**src/rtl/cpu_ctrl_pkg.sv**
```systemverilog
// Shared opcodes, ALU/branch encodings, memory FSM states and the decode record
// for the multi-cycle CPU control unit.
package cpu_ctrl_pkg;

  localparam logic [7:0] OP_ADD   = 8'h00;
  localparam logic [7:0] OP_SUB   = 8'h01;
  localparam logic [7:0] OP_AND   = 8'h02;
  localparam logic [7:0] OP_OR    = 8'h03;
  localparam logic [7:0] OP_MOV   = 8'h04;
  localparam logic [7:0] OP_LOADI = 8'h05;
  localparam logic [7:0] OP_J     = 8'h06;
  localparam logic [7:0] OP_BEQ   = 8'h07;
  localparam logic [7:0] OP_BNE   = 8'h08;
  localparam logic [7:0] OP_MULT  = 8'h09;
  localparam logic [7:0] OP_SL    = 8'h0A;
  localparam logic [7:0] OP_SRA   = 8'h0C;
  localparam logic [7:0] OP_ROR   = 8'h0D;
  localparam logic [7:0] OP_LWD   = 8'h0E;
  localparam logic [7:0] OP_LWI   = 8'h0F;
  localparam logic [7:0] OP_SWD   = 8'h10;
  localparam logic [7:0] OP_SWI   = 8'h11;

  localparam logic [2:0] ALU_FWD = 3'b000;
  localparam logic [2:0] ALU_ADD = 3'b001;
  localparam logic [2:0] ALU_AND = 3'b010;
  localparam logic [2:0] ALU_OR  = 3'b011;
  localparam logic [2:0] ALU_MUL = 3'b100;
  localparam logic [2:0] ALU_SLL = 3'b101;
  localparam logic [2:0] ALU_SRA = 3'b110;
  localparam logic [2:0] ALU_ROR = 3'b111;

  localparam logic [1:0] BR_SEQ  = 2'b00;
  localparam logic [1:0] BR_JUMP = 2'b01;
  localparam logic [1:0] BR_BEQ  = 2'b10;
  localparam logic [1:0] BR_BNE  = 2'b11;

  typedef enum logic [1:0] {IDLE, ACCESS, DONE, FAULT} mem_state_e;

  typedef struct packed {
    logic [2:0] aluop;
    logic       alusrc;
    logic       nemux;
    logic [1:0] branch;
    logic       wen;
    logic       is_mem;
    logic       is_load;
    logic       illegal;
  } dec_t;

endpackage

```
**src/rtl/ctrl_decode.sv**
```systemverilog
// Combinational opcode decoder; everything is zero unless INSTR_VALID is high.
module ctrl_decode
  import cpu_ctrl_pkg::*;
#(
  parameter int OPCODE_W = 8
) (
  input  logic [OPCODE_W-1:0] opcode,
  input  logic                instr_valid,
  output dec_t                dec
);

  always_comb begin
    dec = '0;
    if (instr_valid) begin
      case (opcode)
        OPCODE_W'(OP_ADD):   begin dec.aluop = ALU_ADD; dec.alusrc = 1'b1; dec.wen = 1'b1; end
        OPCODE_W'(OP_SUB):   begin dec.aluop = ALU_ADD; dec.alusrc = 1'b1; dec.nemux = 1'b1; dec.wen = 1'b1; end
        OPCODE_W'(OP_AND):   begin dec.aluop = ALU_AND; dec.alusrc = 1'b1; dec.wen = 1'b1; end
        OPCODE_W'(OP_OR):    begin dec.aluop = ALU_OR;  dec.alusrc = 1'b1; dec.wen = 1'b1; end
        OPCODE_W'(OP_MOV):   begin dec.aluop = ALU_FWD; dec.alusrc = 1'b1; dec.wen = 1'b1; end
        OPCODE_W'(OP_LOADI): begin dec.aluop = ALU_FWD; dec.wen = 1'b1; end
        OPCODE_W'(OP_J):     begin dec.branch = BR_JUMP; end
        // Branch compares subtract the operands, so they need the negated path.
        OPCODE_W'(OP_BEQ):   begin dec.aluop = ALU_ADD; dec.alusrc = 1'b1; dec.nemux = 1'b1; dec.branch = BR_BEQ; end
        OPCODE_W'(OP_BNE):   begin dec.aluop = ALU_ADD; dec.alusrc = 1'b1; dec.nemux = 1'b1; dec.branch = BR_BNE; end
        OPCODE_W'(OP_MULT):  begin dec.aluop = ALU_MUL; dec.alusrc = 1'b1; dec.wen = 1'b1; end
        OPCODE_W'(OP_SL):    begin dec.aluop = ALU_SLL; dec.wen = 1'b1; end
        OPCODE_W'(OP_SRA):   begin dec.aluop = ALU_SRA; dec.wen = 1'b1; end
        OPCODE_W'(OP_ROR):   begin dec.aluop = ALU_ROR; dec.wen = 1'b1; end
        OPCODE_W'(OP_LWD):   begin dec.alusrc = 1'b1; dec.is_mem = 1'b1; dec.is_load = 1'b1; end
        OPCODE_W'(OP_LWI):   begin dec.is_mem = 1'b1; dec.is_load = 1'b1; end
        OPCODE_W'(OP_SWD):   begin dec.alusrc = 1'b1; dec.is_mem = 1'b1; end
        OPCODE_W'(OP_SWI):   begin dec.is_mem = 1'b1; end
        default:             dec.illegal = 1'b1;
      endcase
    end
  end

endmodule

```
**src/rtl/control_unit_mc.sv**
```systemverilog
// Multi-cycle control unit: combinational ALU/branch decode plus a registered
// memory-access FSM that stalls the PC, gates load write-back and traps timeouts.
module control_unit_mc
  import cpu_ctrl_pkg::*;
#(
  parameter int OPCODE_W       = 8,
  parameter int ALUOP_W        = 3,
  parameter int TIMEOUT_CYCLES = 64,
  parameter int CNT_W          = $clog2(TIMEOUT_CYCLES + 1)
) (
  input  logic                CLK,
  input  logic                RESET,
  input  logic [OPCODE_W-1:0] OPCODE,
  input  logic                INSTR_VALID,
  input  logic                BUSYWAIT,
  output logic [ALUOP_W-1:0]  ALUOP,
  output logic                ALUSRC,
  output logic                NEMUX,
  output logic [1:0]          BRANCH,
  output logic                WRITEENABLE,
  output logic                WRITESRC,
  output logic                READ,
  output logic                WRITE,
  output logic                HOLD,
  output logic                ILLEGAL_OP,
  output logic                MEM_FAULT
);

  dec_t dec;

  mem_state_e       state_q, state_d;
  logic [CNT_W-1:0] cnt_q, cnt_d;
  logic             is_load_q, is_load_d;
  logic             read_q, read_d;
  logic             write_q, write_d;
  logic             fault_q, fault_d;

  ctrl_decode #(.OPCODE_W(OPCODE_W)) u_decode (
    .opcode      (OPCODE),
    .instr_valid (INSTR_VALID),
    .dec         (dec)
  );

  always_comb begin
    state_d   = state_q;
    cnt_d     = cnt_q;
    is_load_d = is_load_q;
    read_d    = read_q;
    write_d   = write_q;
    fault_d   = fault_q;
    case (state_q)
      IDLE: begin
        if (dec.is_mem) begin
          state_d   = ACCESS;
          is_load_d = dec.is_load;
          read_d    = dec.is_load;
          write_d   = !dec.is_load;
          cnt_d     = '0;
        end
      end
      ACCESS: begin
        if (!BUSYWAIT) begin
          state_d = DONE;
          read_d  = 1'b0;
          write_d = 1'b0;
          cnt_d   = '0;
        end else if (cnt_q == CNT_W'(TIMEOUT_CYCLES - 1)) begin
          state_d = FAULT;
          read_d  = 1'b0;
          write_d = 1'b0;
          fault_d = 1'b1;
        end else begin
          cnt_d = cnt_q + CNT_W'(1);
        end
      end
      DONE: begin
        state_d = IDLE;
        cnt_d   = '0;
      end
      default: ; // FAULT is terminal until reset
    endcase
  end

  always_ff @(posedge CLK or negedge RESET) begin
    if (!RESET) begin
      state_q   <= IDLE;
      cnt_q     <= '0;
      is_load_q <= 1'b0;
      read_q    <= 1'b0;
      write_q   <= 1'b0;
      fault_q   <= 1'b0;
    end else begin
      state_q   <= state_d;
      cnt_q     <= cnt_d;
      is_load_q <= is_load_d;
      read_q    <= read_d;
      write_q   <= write_d;
      fault_q   <= fault_d;
    end
  end

  assign ALUOP      = ALUOP_W'(dec.aluop);
  assign ALUSRC     = dec.alusrc;
  assign NEMUX      = dec.nemux;
  assign BRANCH     = dec.branch;
  assign ILLEGAL_OP = dec.illegal;
  assign READ       = read_q;
  assign WRITE      = write_q;
  assign MEM_FAULT  = fault_q;
  // In DONE the opcode may already be the next instruction, so use the latched kind.
  assign WRITESRC   = (state_q == DONE) ? is_load_q : dec.is_load;

  always_comb begin
    WRITEENABLE = 1'b0;
    HOLD        = 1'b1;
    case (state_q)
      IDLE: begin
        WRITEENABLE = dec.wen;
        HOLD        = dec.is_mem;
      end
      DONE: begin
        WRITEENABLE = is_load_q;
        HOLD        = 1'b0;
      end
      default: ;
    endcase
  end

endmodule

```
**config.mk**
```make
export PLATFORM = ihp-sg13g2
export DESIGN_NAME = control_unit_mc
export DESIGN_NICKNAME = d
export VERILOG_FILES = /design/src/rtl/cpu_ctrl_pkg.sv /design/src/rtl/ctrl_decode.sv /design/src/rtl/control_unit_mc.sv
export SDC_FILE = /design/constraint.sdc
export NUM_CORES = 1
export LEC_CHECK = 0
export ABC_AREA = 1
export BUFFER_PORTS_ARGS = -buffer_cell sg13g2_buf_2
export CAP_MARGIN = 20
export CORE_AREA = 20 20 83 86
export DETAILED_ROUTE_END_ITERATION = 8
export DIE_AREA = 0 0 103 106
export GPL_TIMING_DRIVEN = 0
export PLACE_DENSITY = 0.71
export SLEW_MARGIN = 30
export SYNTH_ARGS = -nofsm -noshare
export SYNTH_HDL_FRONTEND = slang
export SYNTH_SLANG_ARGS = --single-unit
```
**constraint.sdc**
```tcl
create_clock -name CLK -period 1.2 [get_ports CLK]
set_input_delay 0.12 -clock CLK [delete_from_list [all_inputs] [get_ports CLK]]
set_output_delay 0.12 -clock CLK [all_outputs]
set_load 0.005 [all_outputs]
```
* Word level (Yosys, flattened, before mapping) *
Cells that the tools add are included.
W data, S select, Z words.

cells by class
  reduce and logical (&&, ||, !) cells = 17
  equality and inequality tests = 22
  multiplexer cells = 26
  $add $sub $neg = 1

operator list
  operator               number
  $eq A8 B4 Y1 const B   7
  $eq A8 B3 Y1 const B   4
  $mux W7                3
  $pmux W3 S7            1
  $pmux W7 S3            1
  $reduce_or A10 Y1      2
  $reduce_or A17 Y1      1
  $eq A8 B2 Y1 const B   2
  $eq A8 B5 Y1 const B   2
  $pmux W2 S3            2
  $reduce_and A3 Y1      4
  $mux W1                11
  $mux W11               1
  $eq A8 B1 Y1 const B   1
  $logic_not A8 Y1       1
  $pmux W1 S2            4
  $reduce_or A4 Y1       2
  $add A7 B1 Y7 const B  1
  $eq A7 B6 Y1 const B   1
  $mux W2                3
  $ne A3 B3 Y1 const B   2
  $reduce_bool A3 Y1     1
  $reduce_or A3 Y1       1
  $eq A2 B1 Y1 const B   1
  other kinds (7)        7

storage, ports and cells
  bits in registers = 13

* Longest topological paths before layout *
Gate-level depths: netlist of run 1.

  depth after elaboration = 7
  mapped depth = 10
  gate-level depth less buffers = 10

* Modules after synthesis *
A second synthesis of run 1 with hierarchy kept.

unflattened totals
  cell total of the unflattened synthesis = 162
  area, all modules = 1792.6 µm²

by module, submodules not included
  module           instances  sequential area each (µm²)  area each (µm²)  cells an instance
  control_unit_mc  1          636.9                       1195.7           85
  ctrl_decode      1          0.0                         596.9            77

* Worst setup path before layout of run 1 *
No wires, ideal clock.

  kind = in2out
  start point = in OPCODE[6]
  end point = out ALUOP[0]
  slack = 0.294 ns
  arrival = 0.786 ns
  path buffers = 1
  stages on the path = 10
  path through = nor2_2 -> nand3_1 -> nor2_2 -> nand2_2 -> inv_2 -> nand2_2 -> nand2_2 -> inv_2 -> a21oi_1 -> buf_1

RTL lines
  element      RTL line               text
  from (decl)  control_unit_mc.sv:13  input logic [OPCODE_W-1:0] OPCODE,
  to (decl)    control_unit_mc.sv:16  output logic [ALUOP_W-1:0] ALUOP,

==> results of run 1 <==
==> per-stage QoR <==
stage                     worst slack [ns]  instance area (µm²)  cells
after floorplan                      0.294                 1840    163
after global placement              0.0378                 2060    188
after detailed placement            0.0179                 2080    190
after CTS                           0.0145                 2110    194
after global routing                0.0150                 2140    197
final                                0.111                 2140    197
==> cells in the mapped netlist (3+ instances only) <==
library cell,number
nor2_1,9
o21ai_1,6
nand2_2,10
nor3_1,5
a21oi_1,8
dfrbpq_1,13
buf_1,5
nand4_1,3
nor2b_1,4
nand2b_1,4
nand3_1,11
nand2_1,51
nor2_2,3
inv_2,5
inv_1,22
==> logic make-up (layout without fill, tap and decap cells) <==
group,Yosys count,in the layout,synth area share (%)
AND/OR/NAND/NOR,103,103,47.3
buffers and inverters,33,67,11.1
flip-flops,13,13,34.7
AO/OA/AOI/OAI,14,14,6.92
==> routing by layer <==
metal	global-route usage, %	part of all wire (%)	vias to the layer above
Metal4	0	0.17	0
Metal5	0	0	-
Metal2	12.9	57	443
Metal3	8.16	43	2
Metal1	-	-	579
==> what timing repair did <==
item,CTS,global route
endpoints found under the setup margin,0,7
setup buffers,0,3
hold endpoints to repair,0,0
==> power breakdown <==
| group | internal [mW] | total, mW | switching, mW |
|---|---|---|---|
| clock | 0.0529 | 0.143 | 0.0898 |
| sequential | 0.679 | 0.715 | 0.0359 |
| combinational | 0.127 | 0.355 | 0.228 |
==> registers in the layout, summed over array words and instances (netlist names) <==
| name | count |
|---|---|
| READ | 1 |
| is_load_q | 1 |
| WRITE | 1 |
| cnt_q | 7 |
| state_q | 2 |
| MEM_FAULT | 1 |
==> placed cells by master (no fill, tap or decap), types with 3 or more instances in the layout <==
master | synthesis | layout
buf_2 | 0 | 28
nand4_1 | 3 | 3
nand2_2 | 10 | 10
inv_1 | 22 | 23
nor2_1 | 9 | 9
nand2b_1 | 4 | 4
nand2_1 | 51 | 51
inv_2 | 5 | 5
nor3_1 | 5 | 5
nor2_2 | 3 | 3
buf_1 | 5 | 9
nand3_1 | 11 | 11
o21ai_1 | 6 | 6
nor2b_1 | 4 | 4
a21oi_1 | 8 | 8
dfrbpq_1 | 13 | 13
==> layout make-up <==
cell class	count	area, µm²
repair buffers	30	270
plain buffers	5	36.3
fillers	235	1630
flip-flops and latches	13	637
inverters	28	167
clock inverters	1	5.44
multi-input cells	117	996
clock buffers	3	27.2
==> critical path: stages <==
cell     delay (ns)
buf_2          0.07
nor2_2         0.05
nand3_1        0.07
buf_4          0.10
nor2_2         0.09
nand2_2        0.09
inv_2          0.05
nand2_2        0.05
nand2_2        0.04
inv_2          0.03
a21oi_1        0.07
buf_1          0.08
buf_2          0.07
==> worst paths after layout <==
| kind | slack [ns] | depth (start not counted) | to |
|---|---|---|---|
| max in group asynchronous | 0.82 | 2 | cnt_q[0] |
| min reg2reg | 0.29 | 2 | cnt_q[6] |
| max | 0.11 | 13 | ALUOP[0] |
| min | 0.20 | 3 | is_load_q |
| min in group asynchronous | 0.29 | 2 | cnt_q[5] |
| max reg2reg | 0.14 | 8 | cnt_q[1] |
==> impl_results.md, run 1 <==
- Max H-tree Level: 1
- DP HPWL: 3060 µm
- Drt pass-1 iters: 4
- Seq/Total Area, Yosys: 34.7%
- Mapped Cells: 163
- Register bit total from synthesis: 13
- Endpoints failing hold: 0
- Critical path arrival: 0.97 ns
- Vias in the first global route: 1,088
- Wire length on Metal2: 2050 µm
- CP startpoint: OPCODE[6]
- Cts hold-fix bufs: 0
- Kind of critical path: in2out
- Final setup fails: 0
- CP max FO: 4
- Worst hold-check path type: in2reg
- First-pass GRT wire length: 6320 µm
- Syn_area_per_cell: 11.3 µm²
- Hold_sp: INSTR_VALID
- Total CTS buffers: 3
- Critical Path Source Type: input pin
- Fmax: 918 MHz
- DR WL/cell: 18.3 µm
- Synth Flop Type: dfrbpq_1
- Core area: 3770 µm²
- Yosys warnings: 1
- DR vias: 1,024
- Largest net degree at the start of global routing: 9
- Row Count: 16
- CP Data Required Time: 1.08 ns
- P&R area growth vs syn: 16.5%
- Static Leak: 110 nW
- CTS clk-pin slew, worst paths: 0.08 ns
- Worst setup EP type: primary output
- DR WL Metal3: 1550 µm
- Share of the synthesized area in the top cell type: 34.7%
- CTS max path bufs: 2
- Nets: 210
- DR iter-0 viols: 44
- Final min period: 1.09 ns
- Die Ht: 106 µm
- Pwr Density: 567 nW/µm²
- Die area: 10,900 µm²
- Metal4 wire len: 6 µm
- Max VDD drop: 0.00584 V
- Slew Limit Fails: 0
- Vias per cell: 5.20
- Total wire length: 3610 µm
- Period utilization: 90.8%
- FF-to-FF Start: state_q[0]
- Hold Slack: 0.197 ns
- Final core occ: 56.7%
- Gr ovfl total: 0
- Clock Sinks: 13
- ANT nets after route: 0
- CTS tree: done
- Status: finished, final reports clean
- Synthesized area: 1840 µm²
- RSZ-0062 raised after global routing: false
- # IOs: 26
- Clock Latency Late Sink: 0.17 ns
- Share of cells above drive strength 1: 25.4%
- Synth area leaders: dfrbpq_1, nand2_1, inv_1
- # diodes: 0
- Well Taps: 0
- Initial antenna violation count: 0
- Resized cells post-CTS: 0
- Worst-margin pin slew: 0.222 ns
- Post-synth cell types: 18
- Port buffer count: 25
- Worst Clk Skew: 0.00551 ns
- Initial Util: 48.7%
- DRC viols: 0
- Clock Tree Root: buf_2
- All-Layer GR Usage: 5.10%
- Cell taking the most area after synthesis: dfrbpq_1
- Syn nets: 175
- Die width: 103 µm
- Total power: 1.21 mW
- Max-fanout violation count: 0
- Placer Congestion: 0.488
- Max cap viols: 0
- Slew HR: 91.1%
- Setup_tns: 0 ns
Power figures use the tool's default switching activity.
==> inputs of run 2 (changes only) <==
--- a/config.mk
+++ b/config.mk
@@ -12,8 +12,9 @@
 export DETAILED_ROUTE_END_ITERATION = 8
 export DIE_AREA = 0 0 103 106
 export GPL_TIMING_DRIVEN = 0
-export PLACE_DENSITY = 0.71
+export PLACE_DENSITY = 0.7
 export SLEW_MARGIN = 30
 export SYNTH_ARGS = -nofsm -noshare
 export SYNTH_HDL_FRONTEND = slang
+export SYNTH_HIERARCHICAL = 1
 export SYNTH_SLANG_ARGS = --single-unit
==> impl_results.md, run 2 <==
- Synthesized area: 1790 µm²
- Gr ovfl total: 0
- Max H-tree Level: 1
- Reg with most FFs: cnt_q
- Port buffer count: 25
- Internal Power: 866 µW
- Top cells by count, synth: nand2_1, nor2_1, inv_1
- Die Ht: 106 µm
- Drt pass-1 iters: 4
- Hold_sp: BUSYWAIT
- Hold Slack: 0.235 ns
- Largest net degree at the start of global routing: 9
- Clock Sinks: 13
- CP startpoint: OPCODE[6]
- Worst-margin pin slew: 0.227 ns
- Cts hold-fix bufs: 0
- CP bufs+invs: 2
- Slew HR: 90.9%
- Reg2reg setup slack: 0.13 ns
- Post-synth cell types: 17
- Endpoints failing hold: 0
- Critical path arrival: 0.98 ns
- Share of cells above drive strength 1: 20.0%
- Max cap viols: 0
- Final setup fails: 0
- CTS max path bufs: 2
- Register bit total from synthesis: 13
- CP max stage delay: 0.12 ns
- Total CTS buffers: 3
- Worst Setup EP: WRITEENABLE
- Status: finished, final reports clean
- First-pass GRT wire length: 6120 µm
- Max VDD drop: 0.0103 V
- Cells along the critical path: buf_2 -> nor2_2 -> nand2_2 -> nor2_2 -> nand2_2 -> nor2b_1 -> a21oi_1 -> nand3_1 -> nand2_1 -> buf_2
- Commonest non-fill, non-tap cell in the layout: nand2_1
- Placer Congestion: 0.504
- Family with the most delay on the worst path: simple AND/OR/NAND/NOR gates
- Die area: 10,900 µm²
- CP max FO: 7
- Regs by FF count: cnt_q: 7 flops, state_q: 2 flops
- Synth Flop Type: dfrbpq_1
- Worst setup EP type: primary output
- Pwr Density: 557 nW/µm²
- Most frequent cells in the layout: nand2_1, buf_2, nor2_1
- Max-fanout violation count: 0
- Vias per cell: 5.23
- Initial antenna violation count: 0
- Most common cell in the netlist: nand2_1
- Worst reg-to-reg path cell count: 8
- Row Count: 16
- Worst Clk Skew: 0.00125 ns
- Mapped Cells: 162
- Switching power: 317 µW
- Final min period: 1.10 ns
- DRC viols: 0
- Clk pwr share: 11.9%
- Period utilization: 91.5%
- Die width: 103 µm
- DP HPWL: 2870 µm
- Nets: 213
- Static Leak: 113 nW
- Core area: 3770 µm²
- DR iter-0 viols: 28
- Initial Util: 47.5%
- Setup_tns: 0 ns
- DR vias: 1,046
- Cell taking the most area after synthesis: dfrbpq_1
- Clock Latency Late Sink: 0.17 ns
- Syn_area_per_cell: 11.1 µm²
- Synth area leaders: dfrbpq_1, nand2_1, nor2_1
- DR WL/cell: 17.7 µm
- Slew Limit Fails: 0
- Vias in the first global route: 1,133
- # diodes: 0
- FF-to-FF Start: state_q[0]
- Critical Path Source Type: input pin
- Clock Tree Root: buf_2
- Seq/Total Area, Yosys: 35.5%
- Combinational power share: 27.0%
- CTS tree: done
- # IOs: 26
- Net Sw Frac: 26.8%
- Slowest CP cell: nor2_2
- Well Taps: 0
- CP Data Required Time: 1.08 ns
- Worst hold-check path type: in2reg
- Fill cells: 215
- ANT nets after route: 0
- Reg power frac: 61.1%
- FF/Latch Area: 637 µm²
- CTS clk-pin slew, worst paths: 0.07 ns
- Area of the multi-input gates: 1040 µm²
- Reg2Reg Capture Point: WRITE
- Syn nets: 174
- Yosys warnings: 4
- Share of the synthesized area in the top cell type: 35.5%
- Kind of critical path: in2out
- Crit path depth: 10
- All-Layer GR Usage: 4.89%
- RSZ-0062 raised after global routing: false
- Fmax: 911 MHz
- P&R area growth vs syn: 18.5%
- Total wire length: 3540 µm
- Max reg flops: 7
[run 2: cell count changes after synthesis, moves of 2 or more]
cell,change
nor2_1,+16
nor2b_2,+2
nand2_2,-8
o21ai_1,-4
nand2_1,+6
inv_2,-4
buf_1,-5
nand3_1,+2
inv_1,-2
[run 2: worst reg2reg max path: stages (launching register included)]
cell,delay (ns)
dfrbpq_1,0.23
nand2_1,0.12
nor2b_1,0.10
buf_2,0.10
buf_1,0.16
nand2_1,0.09
nand2_1,0.06
nand2_1,0.06
nand2_1,0.04
[run 2: final cells by class]
cell class / instances / area share [%]
Multi-Input combinational cell: 127 / 48.8
Sequential cell: 13 / 30.0
Timing Repair Buffer: 34 / 13.7
Inverter: 21 / 5.47
Clock buffer: 3 / 1.28
Buffer: 1 / 0.427
Clock inverter: 1 / 0.256
[run 2: timing repair]
item                                    in CTS  in global routing
setup buffers                                0                  5
endpoints found under the setup margin       0                  1
gates resized for setup                      0                  2
[run 2: cells by family after synthesis]
kind of cell / synth area share [%]
AOI/OAI and AO/OA: 4.55
DFF: 35.5
and+or+nand+nor: 52.9
buffers and inverters: 6.98
[run 2: stage by stage]
step                total power [mW]  instances  instance area [µm²]  setup WS, ns  utilization (%)
floorplan                      0.937        162                 1790         0.237                -
global placement                1.04        187                 2020      -0.00663             53.5
detailed placement              1.06        191                 2050       -0.0347             54.3
CTS                             1.19        195                 2080        0.0664             55.1
global route                    1.26        200                 2120       0.00174             56.3
finish                          1.18        200                 2120         0.102             56.3
[run 2: how the worst min path moves through the flow]
stage / to / cells after the start / slack (ns)
finish: MEM_FAULT / 4 / 0.23
CTS: MEM_FAULT / 4 / 0.23
global placement: MEM_FAULT / 1 / 0.27
floorplan: MEM_FAULT / 0 / 0.22
detailed placement: MEM_FAULT / 1 / 0.28
global route: MEM_FAULT / 4 / 0.24
[run 2: metal layers]
metal | up-vias | wire length, µm | global-route usage [%]
Metal3 | 6 | 1720 | 8.33
Metal4 | 0 | 21 | 0
Metal5 | - | 0 | 0
Metal2 | 454 | 1800 | 11.7
Metal1 | 586 | - | -
[run 2: power by group through the flow]
| stage | combinational, mW | clock [mW] | sequential [mW] |
|---|---|---|---|
| finish | 0.320 | 0.141 | 0.722 |
| global route | 0.369 | 0.157 | 0.729 |
| CTS | 0.322 | 0.146 | 0.722 |
| detailed placement | 0.321 | 0 | 0.735 |
| global placement | 0.308 | 0 | 0.733 |
| floorplan | 0.208 | 0 | 0.729 |
